`src/rtl/glitch_pkg.sv`:
```
// Shared types and constants for the glitch pulse path.
package glitch_pkg;

   // Controller state; encoding is fixed so status decode stays stable.
   typedef enum logic [1:0] {
      StIdle  = 2'd0,
      StArmed = 2'd1,
      StDelay = 2'd2,
      StPulse = 2'd3
   } state_e;

   // Edge-select encodings for the trigger qualifier.
   localparam logic EDGE_RISE = 1'b0;
   localparam logic EDGE_FALL = 1'b1;

endpackage

```
`src/rtl/edge_detect.sv`:
```
// Trigger edge qualifier: remembers the previous trigger level every cycle and
// reports the selected transition as a single-cycle combinational pulse.
module edge_detect
   import glitch_pkg::*;
(
   input  logic clk,
   input  logic rst_n,
   input  logic in,
   input  logic sel,
   output logic pulse
);

   logic trig_prev_q, trig_prev_d;

   // Previous level tracks the input unconditionally, so a level that is
   // already present when arming never looks like a fresh transition.
   always_comb begin
      trig_prev_d = in;
   end

   // Previous-level register.
   always_ff @(posedge clk or negedge rst_n) begin
      if (!rst_n) begin
         trig_prev_q <= 1'b0;
      end else begin
         trig_prev_q <= trig_prev_d;
      end
   end

   // Selected transition decode.
   always_comb begin
      pulse = 1'b0;
      if (sel == EDGE_FALL) begin
         pulse = ~in & trig_prev_q;
      end else begin
         pulse = in & ~trig_prev_q;
      end
   end

endmodule

```
`src/rtl/glitch_pulse_gen.sv`:
```
// Single-shot glitch timing core: waits for a qualified trigger edge while
// armed, counts a programmable delay, then drives one pulse of programmable
// width and flags completion.
module glitch_pulse_gen
   import glitch_pkg::*;
#(
   parameter int unsigned DELAY_W = 16,
   parameter int unsigned WIDTH_W = 8
) (
   input  logic               clk,
   input  logic               rst_n,
   input  logic               trig_in,
   input  logic               edge_sel,
   input  logic               arm,
   input  logic               abort,
   input  logic [DELAY_W-1:0] delay,
   input  logic [WIDTH_W-1:0] width,
   output logic               glitch_out,
   output logic               armed,
   output logic               busy,
   output logic               done
);

   state_e               state_q, state_d;
   logic [DELAY_W-1:0]   cnt_q, cnt_d;
   logic [DELAY_W-1:0]   delay_q, delay_d;
   logic [WIDTH_W-1:0]   width_q, width_d;
   logic                 sel_q, sel_d;
   logic                 glitch_q, glitch_d;
   logic                 done_q, done_d;
   logic                 edge_hit;
   logic [DELAY_W-1:0]   width_last;

   edge_detect u_edge_detect (
      .clk   (clk),
      .rst_n (rst_n),
      .in    (trig_in),
      .sel   (sel_q),
      .pulse (edge_hit)
   );

   // width_q is never 0, so the last pulse count cannot underflow.
   assign width_last = DELAY_W'(width_q) - DELAY_W'(1);

   // Next-state, counter and parameter-latch logic; abort overrides all.
   always_comb begin
      state_d  = state_q;
      cnt_d    = cnt_q;
      delay_d  = delay_q;
      width_d  = width_q;
      sel_d    = sel_q;
      glitch_d = glitch_q;
      done_d   = 1'b0;

      if (abort) begin
         state_d  = StIdle;
         glitch_d = 1'b0;
         cnt_d    = '0;
      end else begin
         unique case (state_q)
            StIdle: begin
               if (arm) begin
                  sel_d   = edge_sel;
                  delay_d = delay;
                  width_d = (width == '0) ? WIDTH_W'(1) : width;
                  state_d = StArmed;
               end
            end
            StArmed: begin
               if (edge_hit) begin
                  cnt_d   = '0;
                  state_d = StDelay;
               end
            end
            StDelay: begin
               // delay_q fits in the counter, so the compare fires before wrap.
               if (cnt_q == delay_q) begin
                  glitch_d = 1'b1;
                  cnt_d    = '0;
                  state_d  = StPulse;
               end else begin
                  cnt_d = cnt_q + DELAY_W'(1);
               end
            end
            StPulse: begin
               if (cnt_q == width_last) begin
                  glitch_d = 1'b0;
                  done_d   = 1'b1;
                  cnt_d    = '0;
                  state_d  = StIdle;
               end else begin
                  cnt_d = cnt_q + DELAY_W'(1);
               end
            end
         endcase
      end
   end

   // State, counter, latched parameters and registered outputs.
   always_ff @(posedge clk or negedge rst_n) begin
      if (!rst_n) begin
         state_q  <= StIdle;
         cnt_q    <= '0;
         delay_q  <= '0;
         width_q  <= WIDTH_W'(1);
         sel_q    <= EDGE_RISE;
         glitch_q <= 1'b0;
         done_q   <= 1'b0;
      end else begin
         state_q  <= state_d;
         cnt_q    <= cnt_d;
         delay_q  <= delay_d;
         width_q  <= width_d;
         sel_q    <= sel_d;
         glitch_q <= glitch_d;
         done_q   <= done_d;
      end
   end

   // Status outputs decode from state flops only.
   always_comb begin
      glitch_out = glitch_q;
      done       = done_q;
      armed      = (state_q == StArmed);
      busy       = (state_q != StIdle);
   end

endmodule

```
`config.mk`:
```
export PLATFORM = ihp-sg13g2
export DESIGN_NAME = glitch_pulse_gen
export DESIGN_NICKNAME = d
export VERILOG_FILES = /design/src/rtl/glitch_pkg.sv /design/src/rtl/edge_detect.sv /design/src/rtl/glitch_pulse_gen.sv
export SDC_FILE = /design/constraint.sdc
export NUM_CORES = 1
export LEC_CHECK = 0
export BUFFER_PORTS_ARGS = -buffer_cell sg13g2_buf_2
export CAP_MARGIN = 20
export CORE_MARGIN = 20
export CORE_UTILIZATION = 40
export CTS_BUF_LIST = sg13g2_buf_8 sg13g2_buf_16
export CTS_CLUSTER_DIAMETER = 150
export CTS_CLUSTER_SIZE = 8
export DETAILED_ROUTE_END_ITERATION = 10
export PLACE_DENSITY = 0.6
export SETUP_SLACK_MARGIN = 0.1
export SLEW_MARGIN = 20
export SYNTH_ARGS = -nofsm -noshare
export SYNTH_HDL_FRONTEND = slang
export SYNTH_HIERARCHICAL = 1
export SYNTH_SLANG_ARGS = --single-unit
export TNS_END_PERCENT = 20
```
`constraint.sdc`:
```
create_clock -name clk -period 1.79 [get_ports clk]
set_clock_uncertainty 0.1 [all_clocks]
set_input_delay 0.358 -clock clk [delete_from_list [all_inputs] [get_ports clk]]
set_output_delay 0.358 -clock clk [all_outputs]
set_load 0.03 [all_outputs]
```
* Word level (Yosys, flattened, before mapping)
Index checks and enable logic that the tools add are counted.
Cells by class: add/subtract/negate cells 2, $mul 0, div/mod/pow operators 0, magnitude comparators 0, eq/ne operators 9, shift-type cells 0, muxes and demuxes 20, bitwise gates (word level) 5, reduce and logical (&&, ||, !) cells 9
Operators by type and width (number):
- two-way mux 16 bit | 4
- one-hot mux 16 bit (3 select lines) | 1
- == test 16 bit | 2
- adder 16 x 1 -> 16 bit, second input constant | 1
- two-way mux 2 bit | 5
- inequality test 3 bit, second input constant | 3
- subtractor 8 x 1 -> 9 bit, second input constant | 1
- logical NOT 8 bit | 1
- two-way mux 8 bit | 1
- one-hot mux 2 bit (4 select lines) | 1
- two-way mux 1 bit | 7
- AND reduction 3 bit | 2
- == test 2 bit, second input constant | 2
- AND reduction 4 bit | 1
- nonzero test 4 bit | 1
- inequality test 3 x 2 -> 1 bit, second input constant | 1
- inverter 1 bit | 3
- nonzero test 3 bit | 1
- bitwise AND 1 bit | 2
- == test 2 x 1 -> 1 bit, second input constant | 1
- logical NOT 2 bit | 1
- one-hot mux 1 bit (2 select lines) | 1
- AND reduction 2 bit | 1
- nonzero test 2 bit | 1
Word-level totals: flip-flop bits (word level) 46, latch bits 0, bits in writable memories 0, bits in read-only memories 0, input port bits 30, word-level logic and storage cells 53, memories kept 0

* Logic depth before layout (Yosys ltp)
Gate-level depths: netlist (run 1).
depth in word-level cells 6, depth in mapped cells 10

* By module
Netlist (run 1), hierarchy kept.
By module, submodules not included:
- glitch_pulse_gen | instances 1, cells each 261, area each 4588.6 µm²
- edge_detect | instances 1, cells each 4, area each 79.8 µm²

* Worst setup path before layout (run 1)
Ideal clock, no wire load.
kind register -> register, from register width_q[0], to register state_q[0], library setup time 119 ps, arrival 1250 ps, data required time 1571 ps, setup slack 321 ps, stages on the path, launching flop included 9, path buffers 1, period minus slack after synthesis 1469 ps, cell sequence dfrbpq_1 -> nor2b_2 -> nand4_1 -> nor4_1 -> a221oi_1 -> or4_1 -> buf_8 -> a21o_1 -> a21o_1
Between the ends: cells in the longest elaborated chain, start to end 4
Ends and longest elaborated chain:
- start, declared | line glitch_pulse_gen.sv:27 | logic [WIDTH_W-1:0] width_q, width_d;
- start signal, assigned | line glitch_pulse_gen.sv:113 | width_q <= width_d;
- subtractor 8 x 1 -> 9 bit | line glitch_pulse_gen.sv:43 | assign width_last = DELAY_W'(width_q) - DELAY_W'(1);
- == test 16 bit | line glitch_pulse_gen.sv:86 | if (cnt_q == width_last) begin
- inequality test 3 bit (no source line)
- AND reduction 4 bit (no source line)
- end signal, assigned | line glitch_pulse_gen.sv:102 | state_q <= StIdle;
- end signal, assigned | line glitch_pulse_gen.sv:110 | state_q <= state_d;
- end, declared | line glitch_pulse_gen.sv:24 | state_e state_q, state_d;
No other way between the ends. A chain may end at the register's enable or synchronous reset.

* Worst setup path in the final report (run 1)
from register width_q[0], to register cnt_q[2]
Between the ends: cells in the longest elaborated chain, start to end 5
Ends and longest elaborated chain:
- subtractor 8 x 1 -> 9 bit | line glitch_pulse_gen.sv:43
- == test 16 bit | line glitch_pulse_gen.sv:86
- two-way mux 16 bit | line glitch_pulse_gen.sv:86
- one-hot mux 16 bit (3 select lines) | line glitch_pulse_gen.sv:60 | unique case (state_q)
- two-way mux 16 bit | line glitch_pulse_gen.sv:55 | if (abort) begin
- end signal, assigned | line glitch_pulse_gen.sv:111 | cnt_q <= cnt_d;
- end, declared | line glitch_pulse_gen.sv:25 | logic [DELAY_W-1:0] cnt_q, cnt_d;
No other way between the ends.

==> results.tsv, run 1 <==
metric	value	unit
synth.net_count	295	
fin_cells	335	
holdPathStages	1	
synth_cell_types	34	
max_slew.worst_pin.slew	0.238	ns
synth.cell_area	0.00467	mm^2
cp.arrival	1.58	ns
dieWidth	148	um
relSlewSlack	0.905	
synth_top_area_share	0.483	
routedLengthmetal2	4300	um
start_util	0.425	
die_h	148	um
reg2reg_setup_slack	0.17	ns
overflow	0	
ant_nets	0	
grt_usage	0.0553	
grt_pass1_wl	13300	um
design_area	0.00532	mm^2
hold_class	in -> reg	
finalPower	3.45	mW
numPortBuffers	33	
end_kind	flop	
p_leak	381	nW
vdd_drop_max	0.00841	V
cap_violations	0	
drv_slew	0	
slowest_delay	0.20	ns
final_cell_mix	dfrbpq_1, buf_2, buf_1	
cts_buffer_depth	2	
diodes	0	
dp.cells	321	
drv_fanout	0	
min_from	trig_in	
yosysTopAreaCell	dfrbpq_1	
remaining_drc_errors	0	
powerDensity	648	mW/mm^2
rsz0062_at_grt	true	
wl_per_cell	25.0	um
htreeDepth	3	
cp.buffers_inverters	2	
vias	2102	
synthesis.instances	265	
synthTopCellsByArea	dfrbpq_1, mux2_1, xor2_1, nand3_1, o21ai_1	
pin_count	34	
reg2reg_to	cnt_q[2]	
crit_chain	nor2b_2, nand4_1, buf_2, xnor2_1, a221oi_1, or4_1, buf_1, nand4_1, nand3_1	
cts.clk_slew.worst_paths	0.03	ns
finish.utilization	0.485	
numCtsBuffers	9	
ctsRootBufferMaster	buf_8	
layout_commonest_cell	dfrbpq_1	
core_area	0.0110	mm^2
tns	0	ns
r2r_cells	9	
vias_per_cell	6.27	
area_growth	14.0	%
dp_hpwl	6700	um
antenna_found_initial	0	
fin_crit	1.62	ns
crit_required	1.74	ns
hold_viol	0	
ys_ff_latch	46	
worst-setup-path-type	reg -> reg	
layout.nets	365	
r2r_start	width_q[0]	
gp_congestion	0.527	
drtIter0Drc	95	
worst_slack	0.166	ns
dp_slack	0.104	ns
outcome	finished clean	
hold_ws	0.189	ns
cpMostUsedCell	nand4_1	
placed_cell_area	0.00505	mm^2
synth_ff_type	dfrbpq_1	
routed_wirelength	8380	um
routed-wl-metal3	3930	um
cts_tree	built	
grt_max_degree	9	
crit_fanout	7	
setup_viol	0	
dr.pass1.iters	4	
critPathTopFamily	simple AND/OR/NAND/NOR gates	
slowest_stage	dfrbpq_1	
die_area	0.0219	mm^2
hold_end	u_edge_detect/trig_prev_q	
clkSinkCount	46	
startpoint_type	flop	
rows	27	
seq_area_frac_synth	0.483	
yosysWarnings	4	
drive_gt1_frac	0.179	
taps	0	
clock_latency	0.17	ns
min_period_over_period	0.907	
max_clock_freq	616	MHz
metal4_length	145	um
synth.avg_cell_area	17.6	um^2
grt_pass1_vias	2137	
power by group:
group / switching, mW / internal, mW / total (mW)
logic: 0.376 / 0.444 / 0.820
registers: 0.175 / 1.82 / 2.00
clock network: 0.257 / 0.373 / 0.630
cell usage after synthesis (all sizes together), types with 9 or more instances:
master,number
dfrbpq,46
nand2,22
nor3,9
nor2,17
mux2,28
nor4,10
xor2,18
nand3,21
inv,11
nand4,12
buf,11
o21ai,21
flip-flops by register name, summed over array words and instances, names as in the netlist:
name	flops
cnt_q	16
delay_q	16
done	1
glitch_out	1
sel_q	1
state_q	2
u_edge_detect/trig_prev_q	1
width_q	8
cell families (layout without fill, tap and decap cells):
family          count (synthesis)  after routing  share of synthesized area
buf+inv                        23             93                     0.0521
mux                            28             28                      0.110
compound gates                 31             31                     0.0637
xor+xnor                       23             23                     0.0715
simple gates                  114            114                      0.220
flops                          46             46                      0.483
worst max-delay path by stage:
stage                     from         end  depth (start not counted)
detailed placement  width_q[0]  state_q[0]                          8
floorplan           width_q[0]  state_q[0]                          8
finish              width_q[0]    cnt_q[2]                          9
global route        width_q[0]    cnt_q[7]                          9
CTS                 width_q[0]    cnt_q[0]                          8
global placement    width_q[0]  state_q[0]                          8
final cells by class:
class,count,area [um^2]
Fill cell,634,5650
Inverter,11,61.7
Clock buffer,9,212
Multi-Input combinational cell,196,2190
Sequential cell,46,2250
Timing Repair Buffer,71,595
Clock inverter,2,10.9
what timing repair did:
item                       4_1_cts  5_1_grt
setup endpoints to repair        2       19
setup buffers                    0        3
hold buffers                     0        0
pin swaps                        1        3
gates resized for setup          0        4
routing by layer:
metal	GRT usage	up-vias	part of all wire
Metal5	0	-	0
Metal4	0	0	0.017
Metal3	0.0930	32	0.47
Metal2	0.133	961	0.51
Metal1	-	1109	-
No activity file was read; power rests on OpenSTA's default activity.
==> run 2, diff against run 1 <==
SYNTH_HIERARCHICAL = default   (was 1)
==> run 2 against run 1 <==
  * Critical path depth fell by 2
  * Synthesized cell count fell by 7.2%
  * Synthesized area barely moved
  * Sequential cell count did not move
  * Clock power rose by 0.6%
  * First-iteration DRC count fell by 46%
  * Largest power group unchanged
==> results.tsv, run 2 <==
metric	value	unit
synth.net_count	276	
routed-wl-metal3	3730	um
drtIter0Drc	51	
yosysTopAreaCell	dfrbpq_1	
ys_ff_latch	46	
start_util	0.426	
cap_violations	0	
antenna_found_initial	0	
drive_gt1_frac	0.219	
drv_slew	0	
numCtsBuffers	9	
core_area	0.0110	mm^2
worst-setup-path-type	reg -> reg	
reg2reg_setup_slack	0.24	ns
reg2reg_to	cnt_q[8]	
r2r_start	cnt_q[2]	
crit_fanout	6	
remaining_drc_errors	0	
yosysWarnings	1	
overflow	0	
end_kind	flop	
outcome	finished clean	
p_leak	383	nW
metal4_length	105	um
htreeDepth	3	
seq_area_frac_synth	0.483	
vias	1850	
placed_cell_area	0.00505	mm^2
routedLengthmetal2	4260	um
largest_registers	cnt_q: 16 flops, delay_q: 16 flops, width_q: 8 flops	
dp.cells	295	
min_period_over_period	0.867	
finalPower	2.72	mW
relSlewSlack	0.885	
layout.nets	336	
ctsRootBufferMaster	buf_8	
layout_commonest_cell	dfrbpq_1	
die_h	148	um
grt_pass1_vias	2040	
dp_hpwl	6470	um
routed_wirelength	8100	um
synth_top_area_share	0.483	
cts.clk_slew.worst_paths	0.03	ns
gp_congestion	0.463	
area_growth	13.1	%
design_area	0.00528	mm^2
synth_cell_types	32	
pin_count	34	
die_area	0.0219	mm^2
synth.cell_area	0.00467	mm^2
cts_tree	built	
wl_per_cell	26.5	um
clock_latency	0.18	ns
grt_usage	0.0531	
critPathCapture	cnt_q[8]	
r2r_cells	7	
powerDensity	515	mW/mm^2
synth_ff_type	dfrbpq_1	
synth.most_common_cell	dfrbpq_1	
rsz0062_at_grt	false	
final_cell_mix	dfrbpq_1, buf_2, mux2_1	
tns	0	ns
fin_crit	1.55	ns
ant_nets	0	
synth.avg_cell_area	19.0	um^2
grt_max_degree	9	
taps	0	
diodes	0	
dr.pass1.iters	4	
yosys-top-cells-count	dfrbpq_1, mux2_1, xor2_1	
cp-startpoint	cnt_q[2]	
hold_class	in -> reg	
cp.arrival	1.51	ns
grt_pass1_wl	12800	um
finish.utilization	0.481	
fin_cells	306	
dieWidth	148	um
synthesis.instances	246	
clkSinkCount	46	
rows	27	
hold_buffers	0	
synthTopCellsByArea	dfrbpq_1, mux2_1, xor2_1, xnor2_1, nand2_1	
drv_fanout	0	
hold_viol	0	
vdd_drop_max	0.00406	V
max_slew.worst_pin.slew	0.288	ns
max_clock_freq	644	MHz
startpoint_type	flop	
cts_buffer_depth	2	
crit_required	1.74	ns
numPortBuffers	33	
cts_setup_buffers	0	
setup_viol	0	
vias_per_cell	6.05	
==> run 2: changes by cell type in the layout (fill, tap and decap cells not counted), sizes merged, moves of 4 or more <==
cell	before	now
and2	2	9
and3	0	5
buf	80	66
inv	13	9
nand2	22	15
nand2b	5	1
nand3	21	6
nand4	12	7
nor2	17	21
o21ai	21	9
xor2	18	25
==> run 2: cells by family (layout without fill, tap and decap cells) <==
group           after synthesis  after routing  share of synthesized area
compound gates               23             23                     0.0521
xor+xnor                     33             33                      0.103
buf+inv                      15             75                     0.0369
flops                        46             46                      0.483
mux                          28             28                      0.109
simple gates                101            101                      0.217
==> run 2: worst min-delay path by stage <==
stage,to,cells past startpoint,slack (ns),from
3_5_place_dp,glitch_out,2,0.21,glitch_out
2_1_floorplan,width_q[7],1,0.20,width_q[7]
4_1_cts,u_edge_detect.trig_prev_q,1,0.19,trig_in
3_3_place_gp,glitch_out,2,0.20,glitch_out
6_report,u_edge_detect.trig_prev_q,1,0.19,trig_in
5_1_grt,u_edge_detect.trig_prev_q,1,0.17,trig_in
==> run 2: repair_timing <==
item	CTS	global route
hold endpoints to repair	0	0
endpoints found under the setup margin	0	1
resized for setup	0	1
==> run 2: per-stage QoR <==
stage	setup WS, ns	hold WS, ns
4_1_cts	0.195	0.186
6_report	0.238	0.193
2_1_floorplan	0.422	0.199
3_3_place_gp	0.193	0.204
3_5_place_dp	0.199	0.211
5_1_grt	0.126	0.174
==> run 2: critical path, stage by stage (launching register included) <==
cell and delay [ns]:
dfrbpq_1 0.24, xor2_1 0.13, nor4_1 0.19, nand4_1 0.20
o21ai_1 0.15, nor2b_2 0.16, buf_1 0.20, nor2_2 0.07
==> run 2: power breakdown <==
part	switching (mW)	internal, mW	total [mW]
logic	0.179	0.218	0.397
registers	0.0936	1.60	1.69
clock network	0.261	0.373	0.634
total	0.533	2.19	2.72
==> run 2: final cells by class <==
class / instances / area [um^2]
inverters: 7 / 38.1
fillers: 645 / 5690
multi-input cells: 185 / 2250
flip-flops and latches: 46 / 2250
clock inverters: 2 / 10.9
repair buffers: 57 / 513
clock buffers: 9 / 212
==> run 2: routing by layer <==
metal / track usage / up-vias / part of all wire
Metal1: - / 1017 / -
Metal5: 0 / - / 0
Metal2: 0.129 / 817 / 0.53
Metal4: 0.00170 / 0 / 0.013
Metal3: 0.0869 / 16 / 0.46
==> run 3, diff against run 2 <==
CORE_UTILIZATION = 58   (was 40)
CTS_CLUSTER_SIZE = default   (was 8)
PLACE_DENSITY = 0.82   (was 0.6)
==> run 3 against run 2 <==
  * Design area decreased by 0.82%
  * Largest cell class unchanged
  * Global-route usage increased by 1.1 points
  * Cell count fell by 0.33%
==> results.tsv, run 3 (same netlist as run 2, synthesis figures left out) <==
metric	value	unit
cts_tree	built	
relSlewSlack	0.853	
powerDensity	514	mW/mm^2
crit_required	1.74	ns
cap_violations	0	
diodes	0	
rows	23	
crit_fanout	7	
drive_gt1_frac	0.207	
grt_max_degree	9	
startpoint_type	flop	
die_area	0.0168	mm^2
clock_latency	0.17	ns
rsz0062_at_grt	false	
outcome	finished clean	
hold_viol	0	
routed_wirelength	7820	um
start_util	0.602	
hold_buffers	0	
cts_buffer_depth	2	
clkSinkCount	46	
wl_per_cell	25.6	um
layout.nets	335	
finalPower	2.69	mW
antenna_found_initial	0	
dp_hpwl	6340	um
final_cell_mix	dfrbpq_1, buf_2, mux2_1	
drtIter0Drc	86	
p_leak	188	nW
min_period_over_period	0.906	
cts.clk_slew.worst_paths	0.03	ns
r2r_cells	6	
critPathTopFamily	simple AND/OR/NAND/NOR gates	
cp.buffers_inverters	0	
gp_congestion	0.501	
remaining_drc_errors	0	
slowest_delay	0.33	ns
largest_registers	cnt_q: 16 flops, delay_q: 16 flops, width_q: 8 flops	
path_depth	6	
finish.utilization	0.675	
worst-setup-path-type	reg -> reg	
holdPathStages	1	
grt_usage	0.0646	
ant_nets	0	
taps	0	
vias_per_cell	6.18	
hold_ws	0.195	ns
hold_class	in -> reg	
area_growth	12.1	%
slowest_stage	nor3_1	
drv_fanout	0	
drv_slew	0	
max_slew.worst_pin.slew	0.369	ns
overflow	0	
ctsRootBufferMaster	buf_8	
dr.pass1.iters	4	
numCtsBuffers	9	
setup_viol	0	
numPortBuffers	33	
pin_count	34	
dieWidth	130	um
htreeDepth	3	
vdd_drop_max	0.00544	V
grt_pass1_wl	12200	um
layout_commonest_cell	dfrbpq_1	
ctsResizeCount	0	
grt_pass1_vias	1921	
die_h	130	um
end_kind	flop	
vias	1885	
max_clock_freq	616	MHz
fin_crit	1.62	ns
core_area	0.00776	mm^2
cp.arrival	1.57	ns
crit_chain	and3_1, nand4_1, nor3_1, nand3_1, or2_1, a21oi_2	
tns	0	ns
==> run 3: changes by cell type in the layout (fill, tap and decap cells not counted) <==
cell | before | now
buf_1 | 18 | 20
buf_2 | 37 | 35
buf_8 | 11 | 9
buf_4 | 0 | 1
nor3_1 | 7 | 8
nor3_2 | 4 | 3
==> run 3: cell type report <==
type | count | area, um^2
clock buffer | 9 | 212
clock inverter | 2 | 10.9
fill | 373 | 2530
inverter | 7 | 38.1
multi-input combinational | 185 | 2240
sequential | 46 | 2250
timing repair buffer | 56 | 477
==> run 3: path summary, 6_finish.rpt <==
kind | start | slack (ns) | end
max | cnt_q[7] | 0.17 | cnt_q[15]
min | trig_in | 0.20 | u_edge_detect.trig_prev_q
max reg2reg | cnt_q[7] | 0.17 | cnt_q[15]
min reg2reg | width_q[7] | 0.22 | width_q[7]
max in group asynchronous | rst_n | 0.84 | delay_q[10]
min in group asynchronous | rst_n | 0.26 | done
==> run 3: metrics by stage <==
stage | cells | worst slack [ns] | cell area (um^2)
3_3_place_gp | 293 | 0.167 | 5000
6_report | 305 | 0.168 | 5240
4_1_cts | 304 | 0.112 | 5220
2_1_floorplan | 246 | 0.422 | 4670
5_1_grt | 305 | 0.0842 | 5240
3_5_place_dp | 293 | 0.123 | 5000
==> run 3: worst register-to-register path: cells and delay by family (launching register included) <==
family | cells | stage delay (ns)
and+or+nand+nor | 5 | 1.04
DFF | 1 | 0.29
AOI/OAI and AO/OA | 1 | 0.07
==> run 3: metal layers <==
metal | wire [um] | GRT usage | share of wire
Metal4 | 165 | 0 | 0.021
Metal2 | 4290 | 0.171 | 0.55
Metal5 | 0 | 0 | 0
Metal3 | 3360 | 0.0970 | 0.43
==> run 3: report_power, final <==
part	switching [mW]	internal [mW]
Clock	0.248	0.372
Sequential	0.0900	1.60
Combinational	0.179	0.209
Total	0.516	2.18
==> run 3: repair_timing <==
item	in CTS	in global routing
setup endpoints to repair	0	14
setup buffers	0	1
hold endpoints to repair	0	0
